### src/rtl/decode_stage.sv
// Decode stage: splits fetched instructions into fields, classifies them and
// buffers up to two decoded packets so the busy signal toward fetch is registered.
module decode_stage #(
    parameter int EXEC_MASK_W = 64,
    parameter int ADDR_W      = 64,
    parameter int DEPTH       = 2
) (
    input  logic                   clk,
    input  logic                   reset,
    input  logic                   fetch_valid,
    input  logic [EXEC_MASK_W-1:0] fetch_exec_mask,
    input  logic [ADDR_W-1:0]      fetch_pc,
    input  logic [31:0]            fetch_insn,
    output logic                   decode_busy,
    output logic                   exec_valid,
    input  logic                   exec_busy,
    output logic [EXEC_MASK_W-1:0] exec_exec_mask,
    output logic [ADDR_W-1:0]      exec_pc,
    output logic [7:0]             exec_opcode,
    output logic [3:0]             exec_rd,
    output logic [3:0]             exec_rs1,
    output logic [3:0]             exec_rs2,
    output logic [63:0]            exec_imm,
    output logic                   exec_is_branch,
    output logic                   exec_is_mem,
    output logic                   exec_illegal,
    output logic                   halted,
    output logic                   protocol_error,
    output logic [31:0]            decoded_count,
    output logic [31:0]            stall_cycles
);

    // state | meaning
    // EMPTY | no decoded packet held
    // ONE   | one packet held, head valid toward execute
    // FULL  | two packets held, fetch is told to wait
    typedef enum logic [1:0] {
        EMPTY = 2'd0,
        ONE   = 2'd1,
        FULL  = 2'd2
    } q_state_t;

    typedef struct packed {
        logic [EXEC_MASK_W-1:0] mask;
        logic [ADDR_W-1:0]      pc;
        logic [7:0]             opcode;
        logic [3:0]             rd;
        logic [3:0]             rs1;
        logic [3:0]             rs2;
        logic [63:0]            imm;
        logic                   is_branch;
        logic                   is_mem;
        logic                   illegal;
    } entry_t;

    localparam logic [7:0] OP_HALT = 8'h00;

    if (DEPTH != 2) begin : g_depth_check
        $error("decode_stage only supports DEPTH == 2");
    end

    q_state_t    state_q, state_d;
    entry_t      slots [2];
    entry_t      new_entry;
    entry_t      head;
    logic        rd_ptr_q;
    logic        wr_sel;
    logic        busy_q;
    logic        halt_seen_q, halt_seen_d;
    logic        halted_q;
    logic        perr_q;
    logic [31:0] dcount_q;
    logic [31:0] stall_q;
    logic        enq, deq;

    always_comb begin
        new_entry           = '0;
        new_entry.mask      = fetch_exec_mask;
        new_entry.pc        = fetch_pc;
        new_entry.opcode    = fetch_insn[31:24];
        new_entry.rd        = fetch_insn[23:20];
        new_entry.rs1       = fetch_insn[19:16];
        new_entry.rs2       = fetch_insn[15:12];
        new_entry.imm       = {{52{fetch_insn[11]}}, fetch_insn[11:0]};
        new_entry.is_branch = (fetch_insn[31:24] == OP_HALT) ||
                              (fetch_insn[31:24] >= 8'h10 && fetch_insn[31:24] <= 8'h17);
        new_entry.is_mem    = (fetch_insn[31:24] == 8'h20) || (fetch_insn[31:24] == 8'h21) ||
                              (fetch_insn[31:24] == 8'h17);
        new_entry.illegal   = !((fetch_insn[31:24] <= 8'h17) || (fetch_insn[31:24] == 8'h20) ||
                                (fetch_insn[31:24] == 8'h21));
    end

    assign head       = slots[rd_ptr_q];
    assign exec_valid = (state_q != EMPTY);
    assign enq        = fetch_valid && !busy_q && !halt_seen_q;
    assign deq        = exec_valid && !exec_busy;
    // With one entry held, the free slot is the one after the head.
    assign wr_sel      = rd_ptr_q ^ (state_q == ONE);
    assign halt_seen_d = halt_seen_q || (enq && new_entry.opcode == OP_HALT);

    always_comb begin
        state_d = state_q;
        case (state_q)
            EMPTY: if (enq) state_d = ONE;
            ONE: begin
                if (enq && !deq)      state_d = FULL;
                else if (!enq && deq) state_d = EMPTY;
            end
            FULL:    if (deq) state_d = ONE;
            default: state_d = EMPTY;
        endcase
    end

    always_ff @(posedge clk) begin
        if (reset) begin
            state_q     <= EMPTY;
            slots[0]    <= '0;
            slots[1]    <= '0;
            rd_ptr_q    <= 1'b0;
            busy_q      <= 1'b0;
            halt_seen_q <= 1'b0;
            halted_q    <= 1'b0;
            perr_q      <= 1'b0;
            dcount_q    <= '0;
            stall_q     <= '0;
        end else begin
            state_q     <= state_d;
            halt_seen_q <= halt_seen_d;
            busy_q      <= (state_d == FULL) || halt_seen_d;
            if (enq) slots[wr_sel] <= new_entry;
            if (deq) begin
                rd_ptr_q <= ~rd_ptr_q;
                dcount_q <= dcount_q + 32'd1;
                if (head.opcode == OP_HALT) halted_q <= 1'b1;
            end
            if (fetch_valid && busy_q) perr_q <= 1'b1;
            if (exec_valid && exec_busy && stall_q != 32'hFFFF_FFFF) stall_q <= stall_q + 32'd1;
        end
    end

    assign decode_busy    = busy_q;
    assign exec_exec_mask = head.mask;
    assign exec_pc        = head.pc;
    assign exec_opcode    = head.opcode;
    assign exec_rd        = head.rd;
    assign exec_rs1       = head.rs1;
    assign exec_rs2       = head.rs2;
    assign exec_imm       = head.imm;
    assign exec_is_branch = head.is_branch;
    assign exec_is_mem    = head.is_mem;
    assign exec_illegal   = head.illegal;
    assign halted         = halted_q;
    assign protocol_error = perr_q;
    assign decoded_count  = dcount_q;
    assign stall_cycles   = stall_q;

endmodule

### config.mk
export PLATFORM = ihp-sg13g2
export DESIGN_NAME = decode_stage
export DESIGN_NICKNAME = d
export VERILOG_FILES = /design/src/rtl/decode_stage.sv
export SDC_FILE = /design/constraint.sdc
export NUM_CORES = 1
export LEC_CHECK = 0
export BUFFER_PORTS_ARGS = -buffer_cell sg13g2_buf_2
export CORE_MARGIN = 20
export CORE_UTILIZATION = 43
export DETAILED_ROUTE_END_ITERATION = 7
export GPL_TIMING_DRIVEN = 0
export PLACE_DENSITY = 0.72
export SETUP_SLACK_MARGIN = 0.5
export SLEW_MARGIN = 20
export SYNTH_ARGS = -nofsm -noshare
export SYNTH_HDL_FRONTEND = slang
export SYNTH_SLANG_ARGS = --single-unit
### constraint.sdc
create_clock -name clk -period 2.1 [get_ports clk]
set_clock_uncertainty 0.15 [all_clocks]
set_input_delay 0.21 -clock clk [delete_from_list [all_inputs] [get_ports clk]]
set_output_delay 0.21 -clock clk [all_outputs]
set_load 0.01 [all_outputs]
### ihp-sg13g2_excerpts/config.mk
# From ihp-sg13g2/config.mk (excerpt)
# The design's config.mk overrides what is set with ?=.
export DONT_USE_CELLS += \
sg13g2_lgcp_1 \
sg13g2_sighold \
sg13g2_slgcp_1 \
sg13g2_dfrbp_2
export CORE_MARGIN ?= 17.5
export PLACE_DENSITY ?= 0.65
export MIN_ROUTING_LAYER    ?= Metal2
export MAX_ROUTING_LAYER    ?= Metal5
### ihp-sg13g2_excerpts/tech.lef
# From ihp-sg13g2/lef/sg13g2_tech.lef (excerpt)
LAYER Metal2
  TYPE ROUTING ;
  DIRECTION VERTICAL ;
  PITCH 0.48 ;
  WIDTH 0.20 ;
END Metal2
LAYER Metal3
  TYPE ROUTING ;
  DIRECTION HORIZONTAL ;
  PITCH 0.42 ;
  WIDTH 0.20 ;
END Metal3
LAYER Metal4
  TYPE ROUTING ;
  DIRECTION VERTICAL ;
  PITCH 0.48 ;
  WIDTH 0.20 ;
END Metal4
LAYER Metal5
  TYPE ROUTING ;
  DIRECTION HORIZONTAL ;
  PITCH 0.42 ;
  WIDTH 0.20 ;
END Metal5
# From ihp-sg13g2/lef/sg13g2_stdcell.lef (excerpt)
SITE CoreSite
  CLASS CORE ;
  SIZE 0.48 BY 3.78 ;
END CoreSite
### ihp-sg13g2_excerpts/setRC.tcl
# From ihp-sg13g2/setRC.tcl (excerpt)
# Resistance in kohm and capacitance in pF, per um of wire. Final timing uses extracted values instead.
set_layer_rc -layer Metal2 -resistance 2.53519E-03 -capacitance 1.69121E-04
set_layer_rc -layer Metal3 -resistance 1.54329E-03 -capacitance 1.82832E-04
set_layer_rc -layer Metal4 -resistance 6.31424E-04 -capacitance 1.66454E-04
set_layer_rc -layer Metal5 -resistance 6.84051E-04 -capacitance 8.57431E-05
set_wire_rc -signal -resistance 2.07259E-03 -capacitance 1.73072E-04
set_wire_rc -clock -resistance 2.48603E-03 -capacitance 1.44812E-04
### ihp-sg13g2_excerpts/cells.lib
/* An excerpt, not the whole library; the values are those that the flow read. It holds, for a
   selection of cell families, the type with the most total area after synthesis (run 1). Some cells
   of the worst setup path after layout (run 1) are included. Some of that path's arcs have their
   delay table, with only the index points near the path's slews and loads. Where several tables fit
   an arc's edges, the slowest sets its delay; tables that set no delay on this path are left out.
   Other cells, attributes and tables are omitted. */
/* ihp-sg13g2/lib/sg13g2_stdcell_typ_1p20V_25C.lib */
library (sg13g2_stdcell_typ_1p20V_25C) {
  delay_model : table_lookup;
  capacitive_load_unit (1,pf);
  leakage_power_unit : "1pW";
  time_unit : "1ns";
  voltage_unit : "1V";
  input_threshold_pct_fall : 50;
  input_threshold_pct_rise : 50;
  nom_temperature : 25;
  nom_voltage : 1.2;
  output_threshold_pct_fall : 50;
  output_threshold_pct_rise : 50;
  slew_lower_threshold_pct_fall : 20;
  slew_lower_threshold_pct_rise : 20;
  slew_upper_threshold_pct_fall : 80;
  slew_upper_threshold_pct_rise : 80;
  operating_conditions (sg13g2_stdcell_typ_1p20V_25C) {
    process : 1;
    temperature : 25;
    voltage : 1.2;
  }
  lu_table_template (TIMING_DELAY_7x7ds1) {
    variable_1 : input_net_transition;
    variable_2 : total_output_net_capacitance;
  }
  cell (sg13g2_buf_1) {
    area : 7.2576;
    pin (X) {
      direction : "output";
      function : "A";
      max_capacitance : 0.3;
      timing () {
        related_pin : "A";
        timing_sense : positive_unate;
        timing_type : combinational;
        cell_fall (TIMING_DELAY_7x7ds1) {
          index_1 ("0.0186, 0.0966");
          index_2 ("0.001, 0.0234");
          values ( \
            "0.0526983, 0.107891", \
            "0.0854813, 0.142136" \
          );
        }
      }
    }
    pin (A) {
      direction : "input";
      capacitance : 0.00226339;
      rise_capacitance : 0.00229273;
      fall_capacitance : 0.00223405;
    }
  }
  cell (sg13g2_buf_16) {
    area : 45.36;
    pin (X) {
      direction : "output";
      function : "A";
      max_capacitance : 4.8;
      timing () {
        related_pin : "A";
        timing_sense : positive_unate;
        timing_type : combinational;
        cell_rise (TIMING_DELAY_7x7ds1) {
          index_1 ("0.0186, 0.0966");
          index_2 ("0.001, 0.3744");
          values ( \
            "0.0559696, 0.129942", \
            "0.09361, 0.168776" \
          );
        }
        cell_fall (TIMING_DELAY_7x7ds1) {
          index_1 ("0.0186, 0.0966");
          index_2 ("0.001, 0.3744");
          values ( \
            "0.0631229, 0.12956", \
            "0.100157, 0.167888" \
          );
        }
      }
    }
    pin (A) {
      direction : "input";
      capacitance : 0.0170499;
      rise_capacitance : 0.0173358;
      fall_capacitance : 0.016764;
    }
  }
  cell (sg13g2_buf_8) {
    area : 23.5872;
    pin (X) {
      direction : "output";
      function : "A";
      max_capacitance : 2.4;
      timing () {
        related_pin : "A";
        timing_sense : positive_unate;
        timing_type : combinational;
        cell_rise (TIMING_DELAY_7x7ds1) {
          index_1 ("0.0186, 0.0966");
          index_2 ("0.001, 0.1872, 0.312");
          values ( \
            "0.0558704, 0.128711, 0.172578", \
            "0.0936785, 0.167695, 0.211413" \
          );
        }
        cell_fall (TIMING_DELAY_7x7ds1) {
          index_1 ("0.0186, 0.0966, 0.174");
          index_2 ("0.001, 0.1872");
          values ( \
            "0.0630408, 0.128584", \
            "0.100198, 0.166951", \
            "0.124937, 0.193854" \
          );
        }
      }
    }
    pin (A) {
      direction : "input";
      capacitance : 0.00856578;
      rise_capacitance : 0.00870885;
      fall_capacitance : 0.00842272;
    }
  }
  cell (sg13g2_dfrbpq_1) {
    area : 48.9888;
    cell_leakage_power : 510.516;
    pin (Q) {
      direction : "output";
      function : "IQ";
      max_capacitance : 0.3;
    }
    pin (CLK) {
      direction : "input";
      capacitance : 0.00276968;
      rise_capacitance : 0.00296935;
      fall_capacitance : 0.00253673;
    }
    pin (D) {
      direction : "input";
      capacitance : 0.00141962;
      rise_capacitance : 0.00140953;
      fall_capacitance : 0.00142972;
    }
    pin (RESET_B) {
      direction : "input";
      capacitance : 0.00508666;
      rise_capacitance : 0.00509659;
      fall_capacitance : 0.00507838;
    }
    ff (IQ,IQN) {
      clear : "RESET_B'";
      clocked_on : "CLK";
      next_state : "D";
    }
  }
  cell (sg13g2_dfrbpq_2) {
    area : 50.8032;
    pin (Q) {
      direction : "output";
      function : "IQ";
      max_capacitance : 0.6;
      timing () {
        related_pin : "CLK";
        timing_sense : non_unate;
        timing_type : rising_edge;
        cell_rise (TIMING_DELAY_7x7ds1) {
          index_1 ("0.0186, 0.0966");
          index_2 ("0.001, 0.0468, 0.078");
          values ( \
            "0.167479, 0.239245, 0.282804", \
            "0.205028, 0.276785, 0.320311" \
          );
        }
      }
    }
    pin (CLK) {
      direction : "input";
      capacitance : 0.00277906;
      rise_capacitance : 0.00297907;
      fall_capacitance : 0.00254571;
    }
    pin (D) {
      direction : "input";
      capacitance : 0.00142328;
      rise_capacitance : 0.00141333;
      fall_capacitance : 0.00143324;
    }
    pin (RESET_B) {
      direction : "input";
      capacitance : 0.00513072;
      rise_capacitance : 0.00514108;
      fall_capacitance : 0.00512209;
    }
    ff (IQ,IQN) {
      clear : "RESET_B'";
      clocked_on : "CLK";
      next_state : "D";
    }
  }
  cell (sg13g2_mux2_1) {
    area : 18.144;
    cell_leakage_power : 246.339;
    pin (X) {
      direction : "output";
      function : "(!S*A0)+(S*A1)";
      max_capacitance : 0.3;
    }
    pin (A0) {
      direction : "input";
      capacitance : 0.00278055;
      rise_capacitance : 0.00282301;
      fall_capacitance : 0.00273808;
    }
    pin (A1) {
      direction : "input";
      capacitance : 0.00288461;
      rise_capacitance : 0.0029269;
      fall_capacitance : 0.00284232;
    }
    pin (S) {
      direction : "input";
      capacitance : 0.00505031;
      rise_capacitance : 0.00509659;
      fall_capacitance : 0.00500403;
    }
  }
  cell (sg13g2_mux2_2) {
    area : 19.9584;
    pin (X) {
      direction : "output";
      function : "(!S*A0)+(S*A1)";
      max_capacitance : 0.6;
      timing () {
        related_pin : "S";
        timing_sense : negative_unate;
        timing_type : combinational;
        when : "(A0 * !A1)";
        cell_fall (TIMING_DELAY_7x7ds1) {
          index_1 ("0.0186, 0.0966, 0.174");
          index_2 ("0.001, 0.0468");
          values ( \
            "0.15996, 0.238554", \
            "0.193317, 0.272163", \
            "0.214624, 0.293276" \
          );
        }
      }
    }
    pin (A0) {
      direction : "input";
      capacitance : 0.00277208;
      rise_capacitance : 0.00281155;
      fall_capacitance : 0.0027326;
    }
    pin (A1) {
      direction : "input";
      capacitance : 0.00287527;
      rise_capacitance : 0.00291488;
      fall_capacitance : 0.00283566;
    }
    pin (S) {
      direction : "input";
      capacitance : 0.00504218;
      rise_capacitance : 0.0050886;
      fall_capacitance : 0.00499575;
    }
  }
  cell (sg13g2_nand2_1) {
    area : 7.2576;
    cell_leakage_power : 81.2456;
    pin (Y) {
      direction : "output";
      function : "!(A*B)";
      max_capacitance : 0.3;
    }
    pin (A) {
      direction : "input";
      capacitance : 0.00288593;
      rise_capacitance : 0.00292764;
      fall_capacitance : 0.00284422;
    }
    pin (B) {
      direction : "input";
      capacitance : 0.00297812;
      rise_capacitance : 0.00309603;
      fall_capacitance : 0.0028602;
    }
  }
  cell (sg13g2_o21ai_1) {
    area : 9.072;
    cell_leakage_power : 126.64;
    pin (Y) {
      direction : "output";
      function : "!((A1+A2)*B1)";
      max_capacitance : 0.3;
    }
    pin (A1) {
      direction : "input";
      capacitance : 0.00337155;
      rise_capacitance : 0.00346418;
      fall_capacitance : 0.00327892;
    }
    pin (A2) {
      direction : "input";
      capacitance : 0.0033406;
      rise_capacitance : 0.00352754;
      fall_capacitance : 0.00315366;
    }
    pin (B1) {
      direction : "input";
      capacitance : 0.00320963;
      rise_capacitance : 0.00329962;
      fall_capacitance : 0.00311964;
    }
  }
}
=== After elaboration in Yosys (flattened, before gate mapping) ===
Memories as Yosys holds them, arrays and structs flattened. A register that Yosys moved wholly into a read port is not among the register bits.
Index checks and enable logic that the tools add are counted.
W data, S select, Z words.

* Bitwise gates (word level): 2
* Reductions and logical operators: 29
* Add/sub/neg operators: 2
* Eq/ne operators: 7
* $lt $le $gt $ge: 2
* Muxes and demuxes: 15

{| class="wikitable"
|+ Operator list
! cell !! number
|-
| $mux W215 || 1
|-
| $reduce_or A215 Y1 || 1
|-
| $add A32 B1 Y32 const B || 2
|-
| $ne A32 B32 Y1 const B || 1
|-
| $eq A8 B6 Y1 const B || 2
|-
| $logic_not A8 Y1 || 2
|-
| $logic_and A1 B1 Y1 || 10
|-
| $mux W1 || 9
|-
| $eq A8 B5 Y1 const B || 1
|-
| $ge A8 B5 Y1 const B || 1
|-
| $le A8 B5 Y1 const B || 1
|-
| $mux W2 || 4
|-
| $logic_or A1 B1 Y1 || 7
|-
| $logic_not A1 Y1 || 6
|-
| $pmux W2 S3 || 1
|-
| $eq A2 B2 Y1 const B || 2
|-
| $eq A2 B1 Y1 const B || 1
|-
| $logic_not A2 Y1 || 1
|-
| $reduce_and A2 Y1 || 1
|-
| $reduce_bool A2 Y1 || 1
|-
| $not A1 Y1 || 1
|-
| $xor A1 B1 Y1 || 1
|}

* Word-level logic and storage cells: 66
* Input bits: 164
* RAM bits: 430
* Bits in registers: 71
* Output and inout port bits: 283
* Memories kept: 1

{| class="wikitable"
|+ Memories
! name !! words !! width !! rd ports !! clocked after memory_dff !! write ports !! line !! text
|-
| slots || 2 || 215 || 1 || 1 || 2 || 63 || <nowiki>entry_t slots [2];</nowiki>
|}

=== Depth between registers and ports, before layout ===
Gate-level depths: netlist (run 1).

* Depth in word-level cells: 10
* Gate-level depth with buffers: 9

=== Least setup slack after synthesis (run 1) ===
OpenSTA, ideal clock, no wires.

* Kind: reg2out
* Start point: register with a tool-made name
* End point: output exec_imm[12]
* Stages on the path, launching flop included: 6
* Data arrival time: 1.298 ns
* Slack: 0.442 ns
* Buffers on the path: 4
* Path through: dfrbpq_1 > buf_1 > buf_2 > buf_1 > mux2_1 > buf_1

{| class="wikitable"
|+ RTL lines
! what !! line !! text
|-
| to (decl) || 23 || <nowiki>output logic [63:0] exec_imm,</nowiki>
|}

=== Cells and area after synthesis (run 1), for the excerpt's cell types ===
{| class="wikitable"
|+ Cells by type
! cell !! number !! area (sq um)
|-
| dfrbpq_1 || 398 || 19497.5
|-
| nand2_1 || 673 || 4884.4
|-
| o21ai_1 || 357 || 3238.7
|-
| mux2_1 || 172 || 3120.8
|-
| buf_1 || 143 || 1037.8
|-
| buf_8 || 7 || 165.1
|-
| types not in the excerpt (25) || 392 || 3866.5
|-
| total || 2142 || 35810.8
|}

=== Cell delays on the worst setup path of the routed design (run 1) ===
Extracted parasitics: loads include the wires, and delays are computed at the effective capacitance, not at the whole load.

* Kind: reg2out
* Clock arrival at the launching flip-flop: 0.2859 ns

{| class="wikitable"
|+ Arcs
! cell !! timing arc !! edge in and out !! input wire delay (ns) !! input transition (ns) !! load (pF) !! arc delay (ns) !! arrival at the output (ns)
|-
| dfrbpq_2 || CLK->Q || rise->rise || 0.0000 || 0.0246 || 0.0187 || 0.1979 || 0.4838
|-
| buf_8 || A->X || rise->rise || 0.0005 || 0.0504 || 0.0249 || 0.0806 || 0.5649
|-
| buf_16 || A->X || rise->rise || 0.0004 || 0.0267 || 0.0314 || 0.0659 || 0.6312
|-
| buf_16 || A->X || rise->rise || 0.0001 || 0.0219 || 0.0136 || 0.0600 || 0.6914
|-
| mux2_2 || S->X || rise->fall || 0.0002 || 0.0176 || 0.0446 || 0.2328 || 0.9244
|-
| buf_8 || A->X || fall->fall || 0.0025 || 0.1065 || 0.0264 || 0.1124 || 1.0394
|-
| buf_16 || A->X || fall->fall || 0.0005 || 0.0279 || 0.0313 || 0.0729 || 1.1127
|-
| buf_16 || A->X || fall->fall || 0.0007 || 0.0220 || 0.0278 || 0.0694 || 1.1828
|-
| buf_16 || A->X || fall->fall || 0.0005 || 0.0212 || 0.0291 || 0.0693 || 1.2526
|-
| buf_1 || A->X || fall->fall || 0.0007 || 0.0214 || 0.0079 || 0.0709 || 1.3241
|-
| buf_2 || A->X || fall->fall || 0.0001 || 0.0335 || 0.0189 || 0.0919 || 1.4162
|}

* Data arrival time: 1.4166 ns
* Data required time: 1.7400 ns
* Slack: 0.3234 ns

==> results of run 1 <==
-- worst min path at each step --
stage                    from             end  cells after the start
3_3_place_gp   protocol_error  protocol_error                      2
5_1_grt             exec_busy      state_q[1]                      3
4_1_cts             exec_busy      state_q[1]                      3
2_1_floorplan    slots[0][65]    slots[0][65]                      2
3_5_place_dp   protocol_error  protocol_error                      2
6_report            exec_busy      state_q[1]                      3
-- metal layers --
layer   routed length, microns  share of wire (%)  track usage (%)  vias up
Metal1                       -                  -                -     9561
Metal2                   55230                 54            30.16     9012
Metal3                   42420                 41            17.67      663
Metal4                    5248                5.1           0.5020        5
Metal5                      29              0.028                0        -
-- registers in the layout, indices dropped and copies added, names as in the netlist, named ones only --
register	count
stall_cycles	32
slots	326
halted	1
decode_busy	1
halt_seen_q	1
state_q	2
protocol_error	1
decoded_count	32
rd_ptr_q	1
-- power by group through the flow --
stage | logic (mW) | clock network, mW | registers, mW
after CTS | 2.60 | 6.86 | 11.1
after detailed placement | 2.04 | 0 | 11.2
final | 3.04 | 6.85 | 11.1
after global routing | 3.25 | 7.15 | 11.2
after global placement | 1.91 | 0 | 11.2
after floorplan | 1.09 | 0 | 11.2
-- final cells by class --
class	instances	area [sq um]	area share (%)
sequential	398	19520	35.83
inverter	26	143.3	0.2630
timing repair buffer	830	11190	20.53
buffer	251	3573	6.555
tie	398	2889	5.300
multi-input combinational	1466	14230	26.10
clock inverter	1	7.258	0.01332
clock buffer	65	2948	5.410
-- cell families (layout without fill, tap and decap cells) --
logic type,count (synthesis),after routing,synth area share [%]
other,1,398,0.02027
buffers and inverters,277,1173,6.419
AND/OR/NAND/NOR,877,877,19.41
XOR/XNOR,26,26,1.054
multiplexers,172,172,8.715
flip-flops,398,398,54.45
AO/OA/AOI/OAI,391,391,9.936
-- cell usage after synthesis, types with 15 or more instances --
cell type / count
nand2_1: 673
a21oi_1: 32
nor3_1: 16
o21ai_1: 357
nand3_1: 23
or3_1: 21
buf_2: 94
xor2_1: 15
inv_1: 26
dfrbpq_1: 398
buf_1: 143
mux2_1: 172
nor2_1: 48
nand4_1: 21
-- repair_timing --
| action | in CTS | in global routing |
|---|---|---|
| resized for setup | 204 | 364 |
| setup buffers | 19 | 60 |
| hold buffers | 163 | 0 |
| endpoints found under the setup margin | 564 | 578 |
| pin swaps | 1 | 35 |
| endpoints found under the hold margin | 323 | 0 |
-- through the flow --
step                      worst slack, ns  std cells  cell area, sq um  TNS (ns)
after floorplan                    0.5402       2539             38690         0
after global placement            0.09678       2981             42700         0
after detailed placement          -0.1880       3127             43760    -15.69
after CTS                          0.2648       3375             51240         0
after global routing               0.2146       3435             54500         0
final                              0.3234       3435             54500         0
-- tightest hold or removal path, stage by stage --
cell and delay [ns]:
buf_8 0.07, inv_1 0.08, nor3_1 0.07
==> results.toml, run 1 <==
[status]
outcome = "finished clean"

[worst_setup_path]
rr_worst_depth = 11
path_buf_inv = 9
start_kind = "flop"
cpPeakStageDelay_ns = 0.23
rrSetupSlack_ns = 0.41
crit_type = "reg2out"
worst-path-stages = 10
path_cells = "buf_8 > buf_16 > buf_16 > mux2_2 > buf_8 > buf_16 > buf_16 > buf_16 > buf_1 > buf_2"
crit_path_end = "exec_imm[51]"
crit-reg2reg-capture = "halted"
cp_max_fo = 8
crit_slowest_cell = "mux2_2"
critPathTopFamily = "buffers and inverters"
cp-end-kind = "output port"
worstPathRequired_ns = 1.74
crit_path_frequent_cell = "buf_16"
cp.arrival_ns = 1.42

[power_and_ir_drop]
p_sw_mw = 3.894
swShare_pct = 18.51
p_leak_nw = 2235
clkPwrFrac_pct = 32.6
power.density_nw_per_um2 = 386.0
pwr-share-comb_pct = 14.5
power_mw = 21.03
p_int_mw = 17.14
ir_worst_vdd_v = 0.01580
pwr-share-seq_pct = 53.0

[timing]
drv_slew = 0
period_needed_ns = 1.777
drv_fanout = 0
final-setup-viol-count = 0
fin_crit_sh_pct = 84.60
worst_slew_pin_slew_ns = 0.3695
hold_viol = 0
max_freq_ghz = 0.5629
slew_headroom_pct = 85.26
holdWs_ns = 0.03319
rsz0062_at_grt = "yes"

[clock_tree]
cts_buffers = 59
cts_tree = "built"
clockBufferDepth = 3
cts_num_sinks = 398
clk_pin_slew_ns = 0.02
clkLatencyLatePin_ns = 0.29
h-tree-depth = 3
clock-root-buffer = "buf_16"

[final_layout]
fillers = 3696
diodes = 0
nNetsFinal = 3594
layout_commonest_cell = "nand2_1"
final_util_pct = 66.75
syn_to_final_growth_pct = 52.19
layout_common_cells = "nand2_1, buf_2, tiehi"
layout-drive-gt1-share_pct = 25.09

[global_routing]
grt_usage_pct = 11.75
grt_pass1_vias = 19040
overflow = 0
antenna_found_initial = 0
grt_max_degree = 9
grt_pass1_wl_microns = 146400

[routing]
post-route-drc-count = 0
wl_per_cell_microns = 29.97
via_per_inst = 5.601
vias = 19240
ant_nets = 0
first_iter_violations = 1195
drt-total-wl_microns = 102900
firstDrtPassIters = 5

[die]
rows = 75
start_util_pct = 43.86
fp.dieW_microns = 328.6
fp.dieH_microns = 328.6
taps = 0
die_area_sq_um = 108000
io-pin-count = 447
coreArea_sq_um = 81650

[flow_run]
cap_violations = 0

[synth]
synth.area.top_cells = "dfrbpq_1, nand2_1, o21ai_1"
synth-seq-area-share_pct = 54.45
yosysWarnings = 1
synth_ff_type = "dfrbpq_1"
synth.distinct_cells = 31
syn_avg_cell_area_sq_um = 16.72
syn_area_sq_um = 35810
ys_ff_latch = 398
synth_top_area_cell = "dfrbpq_1"
synth_top_area_share_pct = 54.45
syn-instance-count = 2142

[placement]
dp_hpwl_microns = 77730
portBuffers = 442
gp_congestion = 0.5819

[hold_path]
hp-class = "in2reg"
Note: power is estimated with default switching activity, not from simulation.
==> run 2: changes to the inputs <==
ABC_AREA = 1   (was not set)
PLACE_DENSITY = 0.76   (was 0.72)
clock period = 1.6 ns   (was 2.1 ns; I/O delays follow)
==> results.toml, run 2 <==
[global_routing]
overflow = 0
grt_pass1_wl_microns = 134100
grt_usage_pct = 11.35
grt_max_degree = 9
grt_pass1_vias = 17770
antenna_found_initial = 0

[synth]
syn-instance-count = 1956
syn_avg_cell_area_sq_um = 16.97
synth.area.top_cells = "dfrbpq_1, o21ai_1, nand2_1"
yosysWarnings = 1
synth_top_cells_by_count = "nand2_1, dfrbpq_1, o21ai_1, inv_1, mux2_1"
synth_most_common_cell = "nand2_1"
synth_top_area_cell = "dfrbpq_1"
synth_ff_type = "dfrbpq_1"
synth-seq-area-share_pct = 58.75
synth.distinct_cells = 26
ys_ff_latch = 398
synth_top_area_share_pct = 58.75
syn_area_sq_um = 33190

[final_layout]
diodes = 0
final_cells = 3283
largest_reg_flops = 326
layout_common_cells = "buf_2, tiehi, dfrbpq_1"
nNetsFinal = 3442
top_register = "slots"
layout_commonest_cell = "buf_2"
fillers = 3105
syn_to_final_growth_pct = 60.91
layout-drive-gt1-share_pct = 33.23

[routing]
ant_nets = 0
post-route-drc-count = 0
first_iter_violations = 1196
drt-total-wl_microns = 95990
firstDrtPassIters = 5
via_per_inst = 5.436
wl_per_cell_microns = 29.24
vias = 17850

[timing]
drv_fanout = 0
max_freq_ghz = 0.4303
drv_slew = 0
hold_viol = 0
fin_crit_sh_pct = 145.2
finalWorstSetupSlack_ns = -0.7239
period_needed_ns = 2.324
slew_headroom_pct = 88.80
final-setup-viol-count = 233
rsz0062_at_grt = "yes"
worst_slew_pin_slew_ns = 0.2809

[placement]
pre_cts_ws_ns = -1.009
dp_cells = 2905
dp_hpwl_microns = 66680
gp_congestion = 0.6456
portBuffers = 445

[worst_setup_path]
worstPathRequired_ns = 1.59
cp.arrival_ns = 2.32
rrSetupSlack_ns = -0.72
crit_type = "reg2reg"
cp-end-kind = "flop"
cp_max_fo = 4
start_kind = "flop"

[die]
fp.dieH_microns = 317.8
start_util_pct = 43.95
taps = 0
die_area_sq_um = 101000
coreArea_sq_um = 75510
io-pin-count = 447
rows = 72
fp.dieW_microns = 317.8

[clock_tree]
cts_num_sinks = 398
clockBufferDepth = 3
clk_pin_slew_ns = 0.03
cts_buffers = 59
h-tree-depth = 3
cts_tree = "built"
clock-root-buffer = "buf_16"
clkLatencyLatePin_ns = 0.29

[flow_run]
cap_violations = 0

[hold_path]
hp-class = "in2reg"

[power_and_ir_drop]
power.density_nw_per_um2 = 506.6
p_leak_nw = 1941
power_mw = 27.05
ir_worst_vdd_v = 0.01251

[status]
outcome = "finished, violations left"
violations = "negative setup slack"
[run 2: layout make-up]
type	count	area, sq um	share of cell area (%)
buffer	158	3435	6.432
clock buffer	65	2948	5.521
clock inverter	1	7.258	0.01359
inverter	246	1417	2.654
multi-input combinational	1153	12500	23.41
sequential	398	19520	36.55
tie	398	2889	5.409
timing repair buffer	864	10690	20.02
[run 2: critical path, cell delays in order (launching register included)]
cell,delay (ns)
dfrbpq_2,0.20
nand3_1,0.17
nor3_2,0.14
nand2_1,0.10
inv_1,0.04
nand4_1,0.18
buf_1,0.12
buf_1,0.08
buf_1,0.08
buf_1,0.08
buf_1,0.08
buf_1,0.08
buf_1,0.07
buf_1,0.06
buf_1,0.06
buf_1,0.06
buf_1,0.06
buf_1,0.06
buf_1,0.07
buf_1,0.07
nor2b_1,0.07
nor3_1,0.09
[run 2: where the power goes]
group | switching, mW | total (mW) | internal [mW]
logic | 1.62 | 3.56 | 1.94
clock network | 3.02 | 8.93 | 5.90
registers | 0.265 | 14.6 | 14.3
[run 2: kinds of logic (layout without fill, tap and decap cells)]
| kind of cell | after synthesis | after routing | share of synthesized area, % |
|---|---|---|---|
| AND/OR/NAND/NOR | 620 | 620 | 14.57 |
| multiplexers | 158 | 158 | 8.638 |
| other | 1 | 398 | 0.02187 |
| XOR/XNOR | 6 | 6 | 0.2624 |
| buffers and inverters | 404 | 1334 | 7.654 |
| flip-flops | 398 | 398 | 58.75 |
| AO/OA/AOI/OAI | 369 | 369 | 10.10 |
[run 2: per-layer routing]
metal   wire length [microns]  track usage (%)  share of wire (%)
Metal5                     24                0              0.025
Metal4                   4485           0.5857                4.7
Metal3                  39720            17.36                 41
Metal2                  51760            28.64                 54
[run 2: through the flow]
stage	hold slack, ns	setup TNS (ns)	instance area [sq um]	util (%)
3_5_place_dp	0.1272	-268.29	43660	57.82
3_3_place_gp	0.1229	-25.56	42880	56.79
4_1_cts	0.00006792	-55.82	50680	67.12
5_1_grt	0.01672	-75.43	53400	70.72
6_report	0.03143	-38.74	53400	70.72
2_1_floorplan	0.1157	-12.58	38850	-
[run 2: final timing paths]
| kind | start | to | cells past startpoint |
|---|---|---|---|
| max | decoded_count[1] | decoded_count[21] | 21 |
| min | fetch_insn[27] | slots[0][0] | 5 |
| max reg2reg | decoded_count[1] | decoded_count[21] | 21 |
| min reg2reg | protocol_error | protocol_error | 2 |
[run 2: repair_timing]
action,4_1_cts,5_1_grt
endpoints found under the hold margin,321,0
endpoints found under the setup margin,606,607
hold buffers,161,0
setup buffers,44,107
pin swaps,20,51
resized for setup,147,214
==> run 3: changes to the inputs <==
CORE_UTILIZATION = 30   (was 43)
PLACE_DENSITY = 0.58   (was 0.76)
==> results.toml, run 3 (same netlist as run 2, synthesis figures left out) <==
[clock_tree]
clk_pin_slew_ns = 0.02
clock-root-buffer = "buf_16"
cts_num_sinks = 398
clockBufferDepth = 3
cts_buffers = 59
clkLatencyLatePin_ns = 0.29
cts_tree = "built"
h-tree-depth = 3

[global_routing]
antenna_found_initial = 0
grt_pass1_vias = 18100
grt_max_degree = 9
overflow = 0
grt_usage_pct = 8.783
grt_pass1_wl_microns = 139300

[worst_setup_path]
critPathTopFamily = "simple AND/OR/NAND/NOR gates"
path_buf_inv = 7
path_cells = "nand3_1 > nor3_2 > buf_1 > nand4_1 > nor3_2 > nand3_1 > buf_1 > nor3_2 > nand3_1 > buf_1 > nor3_2 > nand3_1 > buf_8 > buf_4 > buf_8 > buf_8 > nand2_2 > nand2_1 > a21oi_1"
cp-end-kind = "flop"
crit_type = "reg2reg"
crit_slowest_cell = "dfrbpq_2"
crit-reg2reg-capture = "stall_cycles[25]"
rrSetupSlack_ns = -0.73
worstPathRequired_ns = 1.62
cpPeakStageDelay_ns = 0.18
cp_max_fo = 5
cp.arrival_ns = 2.35
r2r_start = "stall_cycles[2]"
start_kind = "flop"
rr_worst_depth = 19

[power_and_ir_drop]
p_int_mw = 23.16
p_sw_mw = 5.179
power.density_nw_per_um2 = 464.8
p_leak_nw = 3726
clkPwrFrac_pct = 31.8
swShare_pct = 18.27
ir_worst_vdd_v = 0.01710
pwr-share-seq_pct = 51.4
pwr-share-comb_pct = 16.8

[timing]
fin_crit_sh_pct = 145.6
hold_viol = 0
worst_slew_pin_slew_ns = 0.2686
finalWorstSetupSlack_ns = -0.7289
drv_fanout = 0
setup_tns_ns = -55.06
rsz0062_at_grt = "yes"
final-setup-viol-count = 415
slew_headroom_pct = 89.29
drv_slew = 0
max_freq_ghz = 0.4294
period_needed_ns = 2.329

[placement]
gp_congestion = 0.5706
portBuffers = 445
pre_cts_ws_ns = -1.229
dp_hpwl_microns = 71500
place_area_sq_um = 43670

[routing]
via_per_inst = 5.050
wl_per_cell_microns = 29.26
drt-total-wl_microns = 100300
first_iter_violations = 696
vias = 17310
post-route-drc-count = 0
ant_nets = 0
firstDrtPassIters = 4

[final_layout]
layout-drive-gt1-share_pct = 40.08
postLayoutCellArea_sq_um = 60990
largest_reg_flops = 326
syn_to_final_growth_pct = 83.77
layout_common_cells = "buf_2, tiehi, dfrbpq_1"
register_area_sq_um = 19510
nNetsFinal = 3587
top_register = "slots"
fillers = 5543
layout_commonest_cell = "buf_2"
diodes = 0
multi_input_area_sq_um = 12880

[die]
fp.dieW_microns = 372.6
taps = 0
fp.dieH_microns = 372.6
io-pin-count = 447
coreArea_sq_um = 109200
die_area_sq_um = 138800
start_util_pct = 30.38
rows = 87

[flow_run]
cap_violations = 0

[status]
outcome = "finished, violations left"
violations = "negative setup slack"

[hold_path]
hp-class = "in2reg"
min_to = "slots[1][1]"
min_path_cells = 5
min-delay-start = "fetch_insn[24]"
==> run 3: worst min-delay path: cells and delay by family <==
kind,cells,cell delay [ns]
and+or+nand+nor,2,0.10
buffers and inverters,1,0.07
AOI/OAI and AO/OA,2,0.15
==> run 3: power groups by stage <==
stage | clock network [mW] | logic, mW | registers [mW]
floorplan | 0 | 1.59 | 14.6
global placement | 0 | 2.58 | 14.6
detailed placement | 0 | 2.74 | 14.7
CTS | 9.10 | 4.09 | 14.6
global route | 9.47 | 5.07 | 14.6
finish | 9.01 | 4.77 | 14.6
==> run 3: how the worst max path moves through the flow <==
stage	from	end	slack, ns	depth (start not counted)
2_1_floorplan	stall_cycles[1]	stall_cycles[10]	-0.40	14
3_3_place_gp	stall_cycles[1]	stall_cycles[10]	-0.75	14
3_5_place_dp	reset	slots[0][212]	-1.23	13
4_1_cts	stall_cycles[2]	stall_cycles[12]	-0.63	23
5_1_grt	stall_cycles[1]	stall_cycles[29]	-0.93	18
6_report	stall_cycles[2]	stall_cycles[25]	-0.73	19
==> run 3: area by class of cell <==
| type | instances | area share, % |
|---|---|---|
| inverter | 246 | 2.392 |
| tie | 398 | 4.736 |
| sequential | 398 | 32.00 |
| clock inverter | 1 | 0.01190 |
| multi-input combinational | 1153 | 21.13 |
| timing repair buffer | 1009 | 28.19 |
| clock buffer | 65 | 4.834 |
| buffer | 158 | 6.714 |
==> run 3: metrics by stage <==
| stage | hold WS [ns] | instances | power, mW | util, % |
|---|---|---|---|---|
| 6_report | 0.07965 | 3428 | 28.35 | 55.83 |
| 5_1_grt | 0.05146 | 3428 | 29.13 | 55.83 |
| 4_1_cts | -0.004596 | 3332 | 27.75 | 51.69 |
| 3_5_place_dp | 0.1291 | 2906 | 17.41 | 39.98 |
| 3_3_place_gp | 0.1256 | 2798 | 17.22 | 39.26 |
| 2_1_floorplan | 0.1157 | 2353 | 16.20 | - |
==> run 3: repair_timing <==
item                                   4_1_cts  5_1_grt
endpoints found under the hold margin      323        1
setup buffers                              197       94
hold buffers                               163        2
setup endpoints to repair                  607      612
gates resized for setup                    583      394
pin swaps                                   51       69
==> run 3: routing by layer <==
layer   wire length, microns  global-route usage, %  vias up
Metal5                    29                      0        -
Metal4                  1565                      0        4
Metal3                 44650                  14.51      250
Metal2                 54080                  21.26     7918
Metal1                     -                      -     9140
